## src/rtl/div_sequencer_pkg.sv

```systemverilog
// Shared ALU definitions: divider sequencer states and NZCV flag bit positions.
package div_sequencer_pkg;

  typedef enum logic [1:0] {
    IDLE = 2'd0,
    RUN  = 2'd1,
    DONE = 2'd2
  } div_state_t;

  localparam int FLAG_N = 0;
  localparam int FLAG_Z = 1;
  localparam int FLAG_C = 2;
  localparam int FLAG_V = 3;

endpackage

```

## src/rtl/div_sequencer_subtract.sv

```systemverilog
// ALU subtract unit: s = a - b with NZCV flags; C is the borrow (1 when a < b unsigned).
module subtract
  import div_sequencer_pkg::*;
#(
  parameter int W = 8
) (
  input  logic [W-1:0] a,
  input  logic [W-1:0] b,
  output logic [W-1:0] s,
  output logic [3:0]   flags
);

  logic borrow;

  always_comb begin
    {borrow, s}   = {1'b0, a} - {1'b0, b};
    flags         = '0;
    flags[FLAG_N] = s[W-1];
    flags[FLAG_Z] = (s == '0);
    flags[FLAG_C] = borrow;
    flags[FLAG_V] = (a[W-1] ^ b[W-1]) & (s[W-1] ^ a[W-1]);
  end

endmodule

```

## src/rtl/div_sequencer.sv

```systemverilog
// Multi-cycle restoring unsigned divider: N subtract steps, then a one-cycle DONE
// that publishes quotient, remainder and NZCV flags with a done pulse.
module div_sequencer
  import div_sequencer_pkg::*;
#(
  parameter int N = 32
) (
  input  logic         clk,
  input  logic         rst_n,
  input  logic         start,
  input  logic [N-1:0] dividend,
  input  logic [N-1:0] divisor,
  output logic         busy,
  output logic         done,
  output logic [N-1:0] quotient,
  output logic [N-1:0] remainder,
  output logic         div_by_zero,
  output logic [3:0]   flags
);

  localparam int CW = $clog2(N);

  div_state_t    state, state_nxt;
  logic [CW-1:0] count;
  logic [N-1:0]  rem_r, quo_r, divisor_r;
  logic          dz_r;
  logic [N:0]    trial, diff;
  logic [3:0]    sub_flags;
  logic          borrow;
  logic          sub_unused;

  function automatic logic [3:0] quotient_flags(input logic [N-1:0] q);
    logic [3:0] f;
    f         = '0;
    f[FLAG_N] = q[N-1];
    f[FLAG_Z] = (q == '0);
    return f;
  endfunction

  assign trial = {rem_r, quo_r[N-1]};

  subtract #(.W(N + 1)) u_subtract (
    .a     (trial),
    .b     ({1'b0, divisor_r}),
    .s     (diff),
    .flags (sub_flags)
  );

  assign borrow     = sub_flags[FLAG_C];
  assign sub_unused = ^{sub_flags[FLAG_V], sub_flags[FLAG_Z], sub_flags[FLAG_N], diff[N]};
  assign busy       = (state != IDLE);

  always_comb begin
    state_nxt = state;
    unique case (state)
      IDLE:    if (start) state_nxt = (divisor == '0) ? DONE : RUN;
      RUN:     if (count == '0) state_nxt = DONE;
      DONE:    state_nxt = IDLE;
      default: state_nxt = IDLE;
    endcase
  end

  always_ff @(posedge clk or negedge rst_n) begin
    if (!rst_n) begin
      state       <= IDLE;
      count       <= '0;
      rem_r       <= '0;
      quo_r       <= '0;
      divisor_r   <= '0;
      dz_r        <= 1'b0;
      done        <= 1'b0;
      quotient    <= '0;
      remainder   <= '0;
      div_by_zero <= 1'b0;
      flags       <= '0;
    end else begin
      state <= state_nxt;
      done  <= 1'b0;
      unique case (state)
        IDLE: begin
          if (start) begin
            divisor_r <= divisor;
            dz_r      <= (divisor == '0);
            // Divide-by-zero preloads the final answer so DONE publishes it unchanged.
            if (divisor == '0) begin
              rem_r <= dividend;
              quo_r <= '1;
            end else begin
              rem_r <= '0;
              quo_r <= dividend;
              count <= CW'(N - 1);
            end
          end
        end
        RUN: begin
          rem_r <= borrow ? trial[N-1:0] : diff[N-1:0];
          quo_r <= {quo_r[N-2:0], ~borrow};
          count <= count - CW'(1);
        end
        DONE: begin
          quotient    <= quo_r;
          remainder   <= rem_r;
          div_by_zero <= dz_r;
          flags       <= quotient_flags(quo_r);
          done        <= 1'b1;
        end
        default: ;
      endcase
    end
  end

endmodule

```

## config.mk

```make
export PLATFORM = asap7
export DESIGN_NAME = div_sequencer
export DESIGN_NICKNAME = d
export VERILOG_FILES = /design/src/rtl/div_sequencer_pkg.sv /design/src/rtl/div_sequencer_subtract.sv /design/src/rtl/div_sequencer.sv
export SDC_FILE = /design/constraint.sdc
export NUM_CORES = 1
export LEC_CHECK = 0
export BUFFER_PORTS_ARGS = -buffer_cell BUFx2_ASAP7_75t_R
export CORE_UTILIZATION = 60
export CORNER = BC
export DETAILED_ROUTE_END_ITERATION = 12
export PLACE_DENSITY = 0.89
export SETUP_SLACK_MARGIN = 10.0
export SKIP_CTS_REPAIR_TIMING = 1
export SYNTH_ARGS = -nofsm -noshare
export SYNTH_HDL_FRONTEND = slang
export SYNTH_SLANG_ARGS = --single-unit
```

## constraint.sdc

```tcl
# times in ps, capacitances in fF
create_clock -name clk -period 425 [get_ports clk]
set_input_delay 85 -clock clk [delete_from_list [all_inputs] [get_ports clk]]
set_output_delay 85 -clock clk [all_outputs]
set_load 1 [all_outputs]
```

==> results of run 1 <==
==> cell usage after synthesis, drive strengths merged (5+ instances only) <==
cell | instances | area share
OR4 | 10 | 0.0064
DFFASRHQN | 171 | 0.40
AO32 | 12 | 0.0087
AND2 | 78 | 0.044
NAND2 | 29 | 0.016
MAJ | 17 | 0.014
OR3 | 113 | 0.062
OAI21 | 7 | 0.0051
XOR2 | 10 | 0.010
AO221 | 23 | 0.021
BUF | 72 | 0.035
INV | 155 | 0.042
AO22 | 7 | 0.0057
XNOR2 | 66 | 0.068
OA211 | 52 | 0.038
AOI21 | 5 | 0.0036
AND3 | 22 | 0.012
OA21 | 115 | 0.073
OR2 | 9 | 0.0049
NOR2 | 25 | 0.014
AO21 | 114 | 0.062
AND5 | 5 | 0.0036
AND4 | 12 | 0.0077
==> final timing paths <==
| check | startpoint | to | slack [ps] |
|---|---|---|---|
| min in group asynchronous | rst_n | quotient[25] | 36 |
| min reg2reg | count[4] | count[4] | 48 |
| max in group asynchronous | rst_n | divisor_r[8] | 283 |
| max | divisor_r[25] | rem_r[25] | 76 |
| max reg2reg | divisor_r[25] | rem_r[25] | 76 |
| min | divisor[30] | divisor_r[30] | 31 |
==> placed cells by master, fill, tap and decap left out, drive strengths merged, types with 2 or more instances in the layout <==
master / synthesis / layout
TIELO: 1 / 2
AND3: 22 / 22
AO211: 4 / 4
AND5: 5 / 5
OA22: 2 / 2
OR5: 3 / 3
OR4: 10 / 10
AOI21: 5 / 5
NAND2: 29 / 29
MAJ: 17 / 17
TIEHI: 1 / 171
OA31: 3 / 3
BUF: 72 / 165
AO21: 114 / 114
AO221: 23 / 23
AOI221: 4 / 4
OA21: 115 / 115
OA221: 2 / 2
OA211: 52 / 52
NOR3: 4 / 4
NOR2: 25 / 25
DFFASRHQN: 171 / 171
AO22: 7 / 7
OAI21: 7 / 7
XNOR2: 66 / 66
AO32: 12 / 12
CKINVDC: 0 / 7
AND2: 78 / 78
OR3: 113 / 113
AOI22: 4 / 4
INV: 155 / 162
AND4: 12 / 12
OR2: 9 / 9
XOR2: 10 / 10
==> sequential cells by signal, summed over array words and instances, names as in the netlist <==
name and cells:
count 5, div_by_zero 1, divisor_r 32, done 1
dz_r 1, flags 2, quo_r 32, quotient 31
rem_r 32, remainder 32, state 2
==> final cells by class <==
class | count | area, um^2
tie cells | 173 | 7.57
flip-flops and latches | 171 | 64.8
clock buffers | 18 | 3.44
fillers | 1365 | 81.1
inverters | 155 | 6.81
multi-input cells | 764 | 82.9
well taps | 120 | 3.50
clock inverters | 14 | 2.99
repair buffers | 147 | 11.0
==> kinds of logic (layout without fill, tap and decap cells) <==
family	Yosys count	after routing	share of synthesized area
compound gates	359	359	0.247
fa+ha+maj	18	18	0.0152
buf+inv	227	334	0.0777
simple gates	311	311	0.178
xor+xnor	76	76	0.0780
other cells	2	173	0.000546
flops	171	171	0.404
==> stage by stage <==
step           instance area [um^2]  worst slack [ps]  hold slack (ps)  power (W)
2_1_floorplan                   168               131             45.2    0.00443
3_3_place_gp                    177              95.6             46.6    0.00476
3_5_place_dp                    177              90.4             47.6    0.00481
4_1_cts                         183              83.6             30.8    0.00535
5_1_grt                         183              72.5             29.9    0.00553
6_report                        183              76.1             31.5    0.00539
==> worst register-to-register path, stage by stage, from the launching register on <==
cell and delay (ps):
DFFASRHQNx1 69, XNOR2x1 30, AND2x4 20, AND3x1 21, AND4x1 27, AND2x2 17, OA31x2 40, NOR2x2 37
OR4x1 39, XNOR2x1 10, OA211x2 22
==> power by group <==
| part | total, W | internal, W | switching (W) | leakage, nW |
|---|---|---|---|---|
| clock | 0.000529 | 0.000255 | 0.000274 | 4.51 |
| combinational | 0.00350 | 0.00194 | 0.00156 | 69.9 |
| sequential | 0.00136 | 0.00107 | 0.000285 | 20.3 |
==> metal layers <==
metal | vias to the layer above | track usage
M1 | 4339 | -
M2 | 6575 | 0.306
M3 | 1151 | 0.254
M4 | 112 | 0.0332
M5 | 0 | 0.0325
M6 | 0 | 0
M7 | - | 0
==> results.yml, run 1 <==
floorplan:
  rows: 60
  dieArea_um2: 337
  start_util: 0.607
  core_um2: 264
  die_w_um: 18.3
  die_h_um: 18.3
  io_pins: 138
global_routing:
  overflow: 0
  grt_first_pass_wirelength_um: 5580
  grt_max_degree: 70
  grt_pass1_vias: 10800
  grtUsageTotal: 0.127
pwr:
  ir_worst_vdd_uv: 9260
  leakagePower_nw: 94.7
  powerDensity_nw_per_um2: 29400
critical_path:
  cp_max_fo: 17
  path_cells: "XNOR2x1 -> AND2x4 -> AND3x1 -> AND4x1 -> AND2x2 -> OA31x2 -> NOR2x2 -> OR4x1 -> XNOR2x1 -> OA211x2"
  critPathKind: "register to register"
  crit_family: "simple AND/OR/NAND/NOR gates"
  critPathLaunchType: "register"
  crit_arrival_ps: 398
  endpoint_kind: "register"
  reg2regPathDepth: 10
  cp_slowest_cell: "DFFASRHQNx1"
  slowest_delay_ps: 69
  crit_path_frequent_cell: "XNOR2x1"
  cp_num_cells: 10
  worst-path-buf-inv: 0
  cp.required_ps: 474
detailed_routing:
  num_vias: 12200
  wl_m2_um: 1180
  dr_wl_m3_um: 1730
  postRouteAntennaNets: 0
  wl_per_cell_um: 2.29
  viasPerCell: 7.80
  drc: 0
  top_layer_used: "M5"
  first_pass_iters: 7
  wl_um: 3580
  drt_iter0_markers: 465
  wl_m4_um: 553
synth:
  synth_ff_type: "DFFASRHQNx1"
  ys_ff_latch: 171
  yosys_warnings: 1
  syn_inst: 1164
  ys_async_sr_fraction: 1.00
  ys_seq_area_frac: 0.404
  yosys.cell_types.count: 49
  synth.avg_cell_area_um2: 0.138
  synthesis.area_um2: 160
job:
  maxCapViolCount: 0
sta:
  worst_pin_slew_ps: 208
  setup-tns-final_ps: 0
  setup_viol: 0
  slew_headroom: 0.352
  period_share: 0.821
  hold_violations: 0
  min_period_ps: 349
  drv_slew: 0
  skew_ps: 8.74
  timing.fmax_mhz: 2870
  grt_setup_unrepaired: "no"
hold_path:
  hp-class: "input pin to register"
  hold_path_depth: 2
cells_and_area:
  syn_to_final_growth_pct: 14.2
  stdcell_count: 1562
  drive_above_1_share: 0.364
  fin_util: 0.693
  layout.nets: 1497
  antennaDiodeCount: 0
clock_network:
  cts_made_buffers: 17
  ctsLongestPathBuffers: 2
  htreeDepth: 4
  clock_latency_ps: 68
  clkSinkCount: 171
  cts_tree: "done"
  root_buffer: "BUFx4"
  cts.clk_slew.worst_paths_ps: 16
placed_design:
  gp_congestion: 0.633
  hpwl_um: 2690
  dpl.cell_count: 1530
  portBuffers: 135
run_status:
  status: "complete, no violations"
(Power assumes the default switching activity.)
==> inputs of run 2 (changes only) <==
--- a/config.mk
+++ b/config.mk
@@ -6,10 +6,10 @@
 export NUM_CORES = 1
 export LEC_CHECK = 0
 export BUFFER_PORTS_ARGS = -buffer_cell BUFx2_ASAP7_75t_R
-export CORE_UTILIZATION = 60
+export CORE_UTILIZATION = 54
 export CORNER = BC
 export DETAILED_ROUTE_END_ITERATION = 12
-export PLACE_DENSITY = 0.89
+export PLACE_DENSITY = 0.85
 export SETUP_SLACK_MARGIN = 10.0
 export SKIP_CTS_REPAIR_TIMING = 1
 export SYNTH_ARGS = -nofsm -noshare
==> constraint.sdc (replaced) <==
# times in ps, capacitances in fF
create_clock -name clk -period 290 [get_ports clk]
set_input_delay 58 -clock clk [delete_from_list [all_inputs] [get_ports clk]]
set_output_delay 58 -clock clk [all_outputs]
set_load 1 [all_outputs]
==> results.yml, run 2 (synthesis results as in run 1) <==
run_status:
  status: "finished, violations left"
  violations: "setup timing"
detailed_routing:
  viasPerCell: 7.53
  drc: 0
  first_pass_iters: 4
  num_vias: 12700
  postRouteAntennaNets: 0
  wl_m2_um: 1220
  drt_iter0_markers: 425
  wl_m4_um: 638
  wl_um: 3810
  dr_wl_m3_um: 1830
  wl_per_cell_um: 2.25
floorplan:
  core_um2: 292
  dieArea_um2: 370
  io_pins: 138
  die_w_um: 19.2
  start_util: 0.549
  rows: 63
  die_h_um: 19.2
placed_design:
  dpl_cell_area_um2: 186
  portBuffers: 135
  gp_congestion: 0.639
  hpwl_um: 2910
  dpl.cell_count: 1633
critical_path:
  path_cells: "AND2x2 -> FAx1 -> MAJx2 -> OA21x2 -> AO22x2 -> AO211x2 -> AO21x1 -> XNOR2x2 -> OR3x1 -> AO32x1 -> OA21x2"
  endpoint_kind: "register"
  r2r_setup_slack_ps: -9
  cp_slowest_cell: "DFFASRHQNx1"
  crit_path_frequent_cell: "OA21x2"
  cp.required_ps: 349
  slowest_delay_ps: 50
  reg2regPathDepth: 11
  crit-reg2reg-launch: "quo_r[31]"
  critPathLaunchType: "register"
  crit_arrival_ps: 358
  cp_max_fo: 4
  critPathKind: "register to register"
  reg2reg_to: "rem_r[18]"
pwr:
  leakagePower_nw: 106
  seqPwrFrac: 0.223
  pwr-share-comb: 0.684
  p_total_w: 0.00846
  powerDensity_nw_per_um2: 43300
  switching_share: 0.385
  clkPwrFrac: 0.092
  internal-power_w: 0.00520
  switching_power_w: 0.00326
  ir_worst_vdd_uv: 12800
cells_and_area:
  drive_above_1_share: 0.420
  stdcell_count: 1692
  post-route-cell-area_um2: 195
  final_cell_mix: "DFFASRHQNx1 (171), TIEHIx1 (171), INVx1 (150), BUFx2 (134), BUFx3 (121)"
  layout.nets: 1621
  num-fill-cells: 1471
  syn_to_final_growth_pct: 21.9
  antennaDiodeCount: 0
job:
  maxCapViolCount: 0
sta:
  period_share: 1.03
  timing.fmax_mhz: 3350
  timing.hold.ws_ps: 1.38
  setup_viol: 19
  worst_pin_slew_ps: 124
  grt_setup_unrepaired: "yes"
  hold_violations: 0
  min_period_ps: 299
  setup_slack_ps: -8.54
  slew_headroom: 0.611
  drv_slew: 0
  skew_ps: 6.73
global_routing:
  grt_pass1_vias: 11100
  grt_max_degree: 49
  grt_first_pass_wirelength_um: 5710
  overflow: 0
  grtUsageTotal: 0.122
clock_network:
  htreeDepth: 4
  ctsLongestPathBuffers: 2
  cts.clk_slew.worst_paths_ps: 16
  clkSinkCount: 171
  clock_latency_ps: 68
  cts_made_buffers: 17
  cts_tree: "done"
  root_buffer: "BUFx4"
hold_path:
  hp-class: "input pin to asynchronous set/reset pin"
[run 2: worst max-delay path by stage]
stage / from / to / slack [ps] / cells past startpoint
2_1_floorplan: divisor_r[0] / rem_r[28] / 3 / 12
3_3_place_gp: divisor_r[0] / rem_r[28] / 0.6 / 12
3_5_place_dp: quo_r[31] / rem_r[18] / -3 / 11
4_1_cts: quo_r[31] / rem_r[18] / -7 / 11
5_1_grt: divisor_r[0] / rem_r[28] / -14 / 12
6_report: quo_r[31] / rem_r[18] / -9 / 11
[run 2: cell type report]
class	count	area, um^2	area share
Tie cell	173	7.57	0.0387
Timing Repair Buffer	269	22.4	0.115
Tap cell	126	3.67	0.0188
Sequential cell	171	64.8	0.332
Clock buffer	17	3.37	0.0172
Multi-Input combinational cell	766	83.5	0.428
Inverter	155	6.85	0.0351
Clock inverter	15	3.09	0.0158
[run 2: per-stage QoR]
stage	utilization	setup TNS, ps	worst slack, ps
floorplan	-	0	2.58
global placement	0.637	0	0.593
detailed placement	0.637	-6.75	-3.10
CTS	0.659	-60.4	-7.16
global route	0.669	-186	-14.3
finish	0.669	-69.8	-8.54
[run 2: power groups by stage]
stage / registers, W / clock network, W / logic, W
after floorplan: 0.00190 / 0 / 0.00460
after global placement: 0.00190 / 0 / 0.00548
after detailed placement: 0.00191 / 0 / 0.00555
after CTS: 0.00189 / 0.000782 / 0.00557
after global routing: 0.00191 / 0.000810 / 0.00597
final: 0.00189 / 0.000782 / 0.00579
[run 2: metal layers]
| layer | up-vias | share of wire | track usage |
|---|---|---|---|
| M4 | 126 | 0.17 | 0.0354 |
| M5 | 10 | 0.026 | 0.0268 |
| M6 | 4 | 0.0013 | 0 |
| M2 | 6817 | 0.32 | 0.296 |
| M1 | 4595 | - | - |
| M3 | 1189 | 0.48 | 0.240 |
| M7 | - | 0.0037 | 0.00354 |
[run 2: critical path, delay by kind of cell (launching register included)]
| family | cells | cell delay, ps |
|---|---|---|
| flops | 1 | 50 |
| simple gates | 2 | 43 |
| fa+ha+maj | 2 | 44 |
| compound gates | 6 | 121 |
| xor+xnor | 1 | 29 |
==> inputs of run 3 (changes only) <==
--- a/config.mk
+++ b/config.mk
@@ -6,10 +6,12 @@
 export NUM_CORES = 1
 export LEC_CHECK = 0
 export BUFFER_PORTS_ARGS = -buffer_cell BUFx2_ASAP7_75t_R
-export CORE_UTILIZATION = 54
+export CELL_PAD_IN_SITES_DETAIL_PLACEMENT = 0
+export CELL_PAD_IN_SITES_GLOBAL_PLACEMENT = 1
+export CORE_UTILIZATION = 43
 export CORNER = BC
 export DETAILED_ROUTE_END_ITERATION = 12
-export PLACE_DENSITY = 0.85
+export PLACE_DENSITY = 0.84
 export SETUP_SLACK_MARGIN = 10.0
 export SKIP_CTS_REPAIR_TIMING = 1
 export SYNTH_ARGS = -nofsm -noshare
==> constraint.sdc (replaced) <==
# times in ps, capacitances in fF
create_clock -name clk -period 250 [get_ports clk]
set_input_delay 50 -clock clk [delete_from_list [all_inputs] [get_ports clk]]
set_output_delay 50 -clock clk [all_outputs]
set_load 1 [all_outputs]
==> results.yml, run 3 (synthesis results as in run 1) <==
detailed_routing:
  wl_m4_um: 418
  wl_um: 4070
  wl_per_cell_um: 2.24
  viasPerCell: 7.19
  drc: 0
  postRouteAntennaNets: 0
  wl_m2_um: 1560
  first_pass_iters: 4
  num_vias: 13100
  dr_wl_m3_um: 1970
  drt_iter0_markers: 362
job:
  maxCapViolCount: 0
clock_network:
  clkSinkCount: 171
  cts_tree: "done"
  cts.clk_slew.worst_paths_ps: 13
  root_buffer: "BUFx4"
  cts_made_buffers: 17
  clock_latency_ps: 66
  htreeDepth: 4
  ctsLongestPathBuffers: 2
critical_path:
  critPathLaunchType: "register"
  crit-reg2reg-launch: "divisor_r[0]"
  worst-path-buf-inv: 1
  path_cells: "INVx1 -> AND2x2 -> FAx1 -> MAJx2 -> OA211x2 -> OA21x2 -> OR3x1 -> AO21x2 -> AND3x1 -> OR4x1 -> XNOR2x1 -> OA211x2"
  cp.required_ps: 298
  startpoint: "divisor_r[0]"
  critPathKind: "register to register"
  crit_arrival_ps: 349
  crit_family: "compound AO/OA/AOI/OAI gates"
  slowest_delay_ps: 44
  crit_path_frequent_cell: "OA211x2"
  cp_max_fo: 4
  cp_slowest_cell: "DFFASRHQNx1"
  endpoint_kind: "register"
placed_design:
  dpl.cell_count: 1762
  dpl_cell_area_um2: 197
  gp_congestion: 0.611
  portBuffers: 135
  hpwl_um: 3230
sta:
  worst_pin_slew_ps: 136
  grt_setup_unrepaired: "yes"
  setup_viol: 33
  skew_ps: 5.89
  drv_slew: 0
  period_share: 1.20
  min_period_ps: 301
  timing.fmax_mhz: 3320
  setup_slack_ps: -50.8
  hold_violations: 0
  slew_headroom: 0.574
  setup-tns-final_ps: -1218
floorplan:
  rows: 71
  die_w_um: 21.3
  dieArea_um2: 454
  io_pins: 138
  core_um2: 370
  die_h_um: 21.3
  start_util: 0.434
cells_and_area:
  num-fill-cells: 1961
  final_cell_mix: "BUFx3 (217), DFFASRHQNx1 (171), TIEHIx1 (171), BUFx2 (153), INVx1 (149)"
  layout.nets: 1733
  stdcell_count: 1819
  syn_to_final_growth_pct: 27.0
  antennaDiodeCount: 0
  drive_above_1_share: 0.458
  post-route-cell-area_um2: 204
  regArea_um2: 64.8
  mostFrequentLayoutCell: "BUFx3"
  multi_input_area_um2: 83.2
pwr:
  ir_worst_vdd_uv: 12400
  internal-power_w: 0.00651
  switching_power_w: 0.00379
  leakagePower_nw: 113
  clkPwrFrac: 0.084
  switching_share: 0.368
  pwr-share-comb: 0.704
  powerDensity_nw_per_um2: 50600
  seqPwrFrac: 0.212
global_routing:
  overflow: 0
  grt_first_pass_wirelength_um: 6240
  grt_max_degree: 48
  grtUsageTotal: 0.108
  grt_pass1_vias: 11700
run_status:
  violations: "setup timing"
  status: "finished, violations left"
hold_path:
  hp-class: "input pin to asynchronous set/reset pin"
==> run 3: path summary, 6_finish.rpt <==
kind                                endpoint  slack [ps]  cells past startpoint
worst max-delay path               rem_r[28]         -51                     12
worst min-delay path               quo_r[26]           9                      2
worst max register to register     rem_r[28]         -51                     12
worst min register to register   div_by_zero          48                      2
max in group asynchronous       divisor_r[5]         153                      3
min in group clk                   rem_r[21]           9                      3
==> run 3: layout make-up <==
| class | count | share of cell area |
|---|---|---|
| Multi-Input combinational cell | 764 | 0.409 |
| Sequential cell | 171 | 0.318 |
| Timing Repair Buffer | 383 | 0.158 |
| Tie cell | 173 | 0.0372 |
| Inverter | 155 | 0.0337 |
| Tap cell | 142 | 0.0203 |
| Clock buffer | 22 | 0.0196 |
| Clock inverter | 9 | 0.00379 |
==> run 3: per-stage QoR <==
| step | util | hold WS (ps) | power [W] | setup slack (ps) |
|---|---|---|---|---|
| floorplan | - | 33.1 | 0.00757 | -37.4 |
| global placement | 0.532 | 46.3 | 0.00929 | -43.3 |
| detailed placement | 0.532 | 47.8 | 0.00935 | -46.4 |
| CTS | 0.545 | -4.21 | 0.0102 | -53.9 |
| global route | 0.551 | 6.00 | 0.0106 | -57.7 |
| finish | 0.551 | 9.24 | 0.0103 | -50.8 |
==> run 3: power by group through the flow <==
stage / registers, W / clock network, W / logic [W]
detailed placement: 0.00220 / 0 / 0.00715
finish: 0.00218 / 0.000868 / 0.00725
floorplan: 0.00220 / 0 / 0.00537
global placement: 0.00220 / 0 / 0.00709
CTS: 0.00218 / 0.000875 / 0.00716
global route: 0.00221 / 0.000906 / 0.00751
==> run 3: per-layer routing <==
layer  share of wire  vias to the layer above  GRT usage
M7                 0                        -          0
M6                 0                        0          0
M5             0.030                        0     0.0277
M4              0.10                      112     0.0221
M3              0.48                      868      0.216
M2              0.38                     7293      0.265
M1                 -                     4814          -
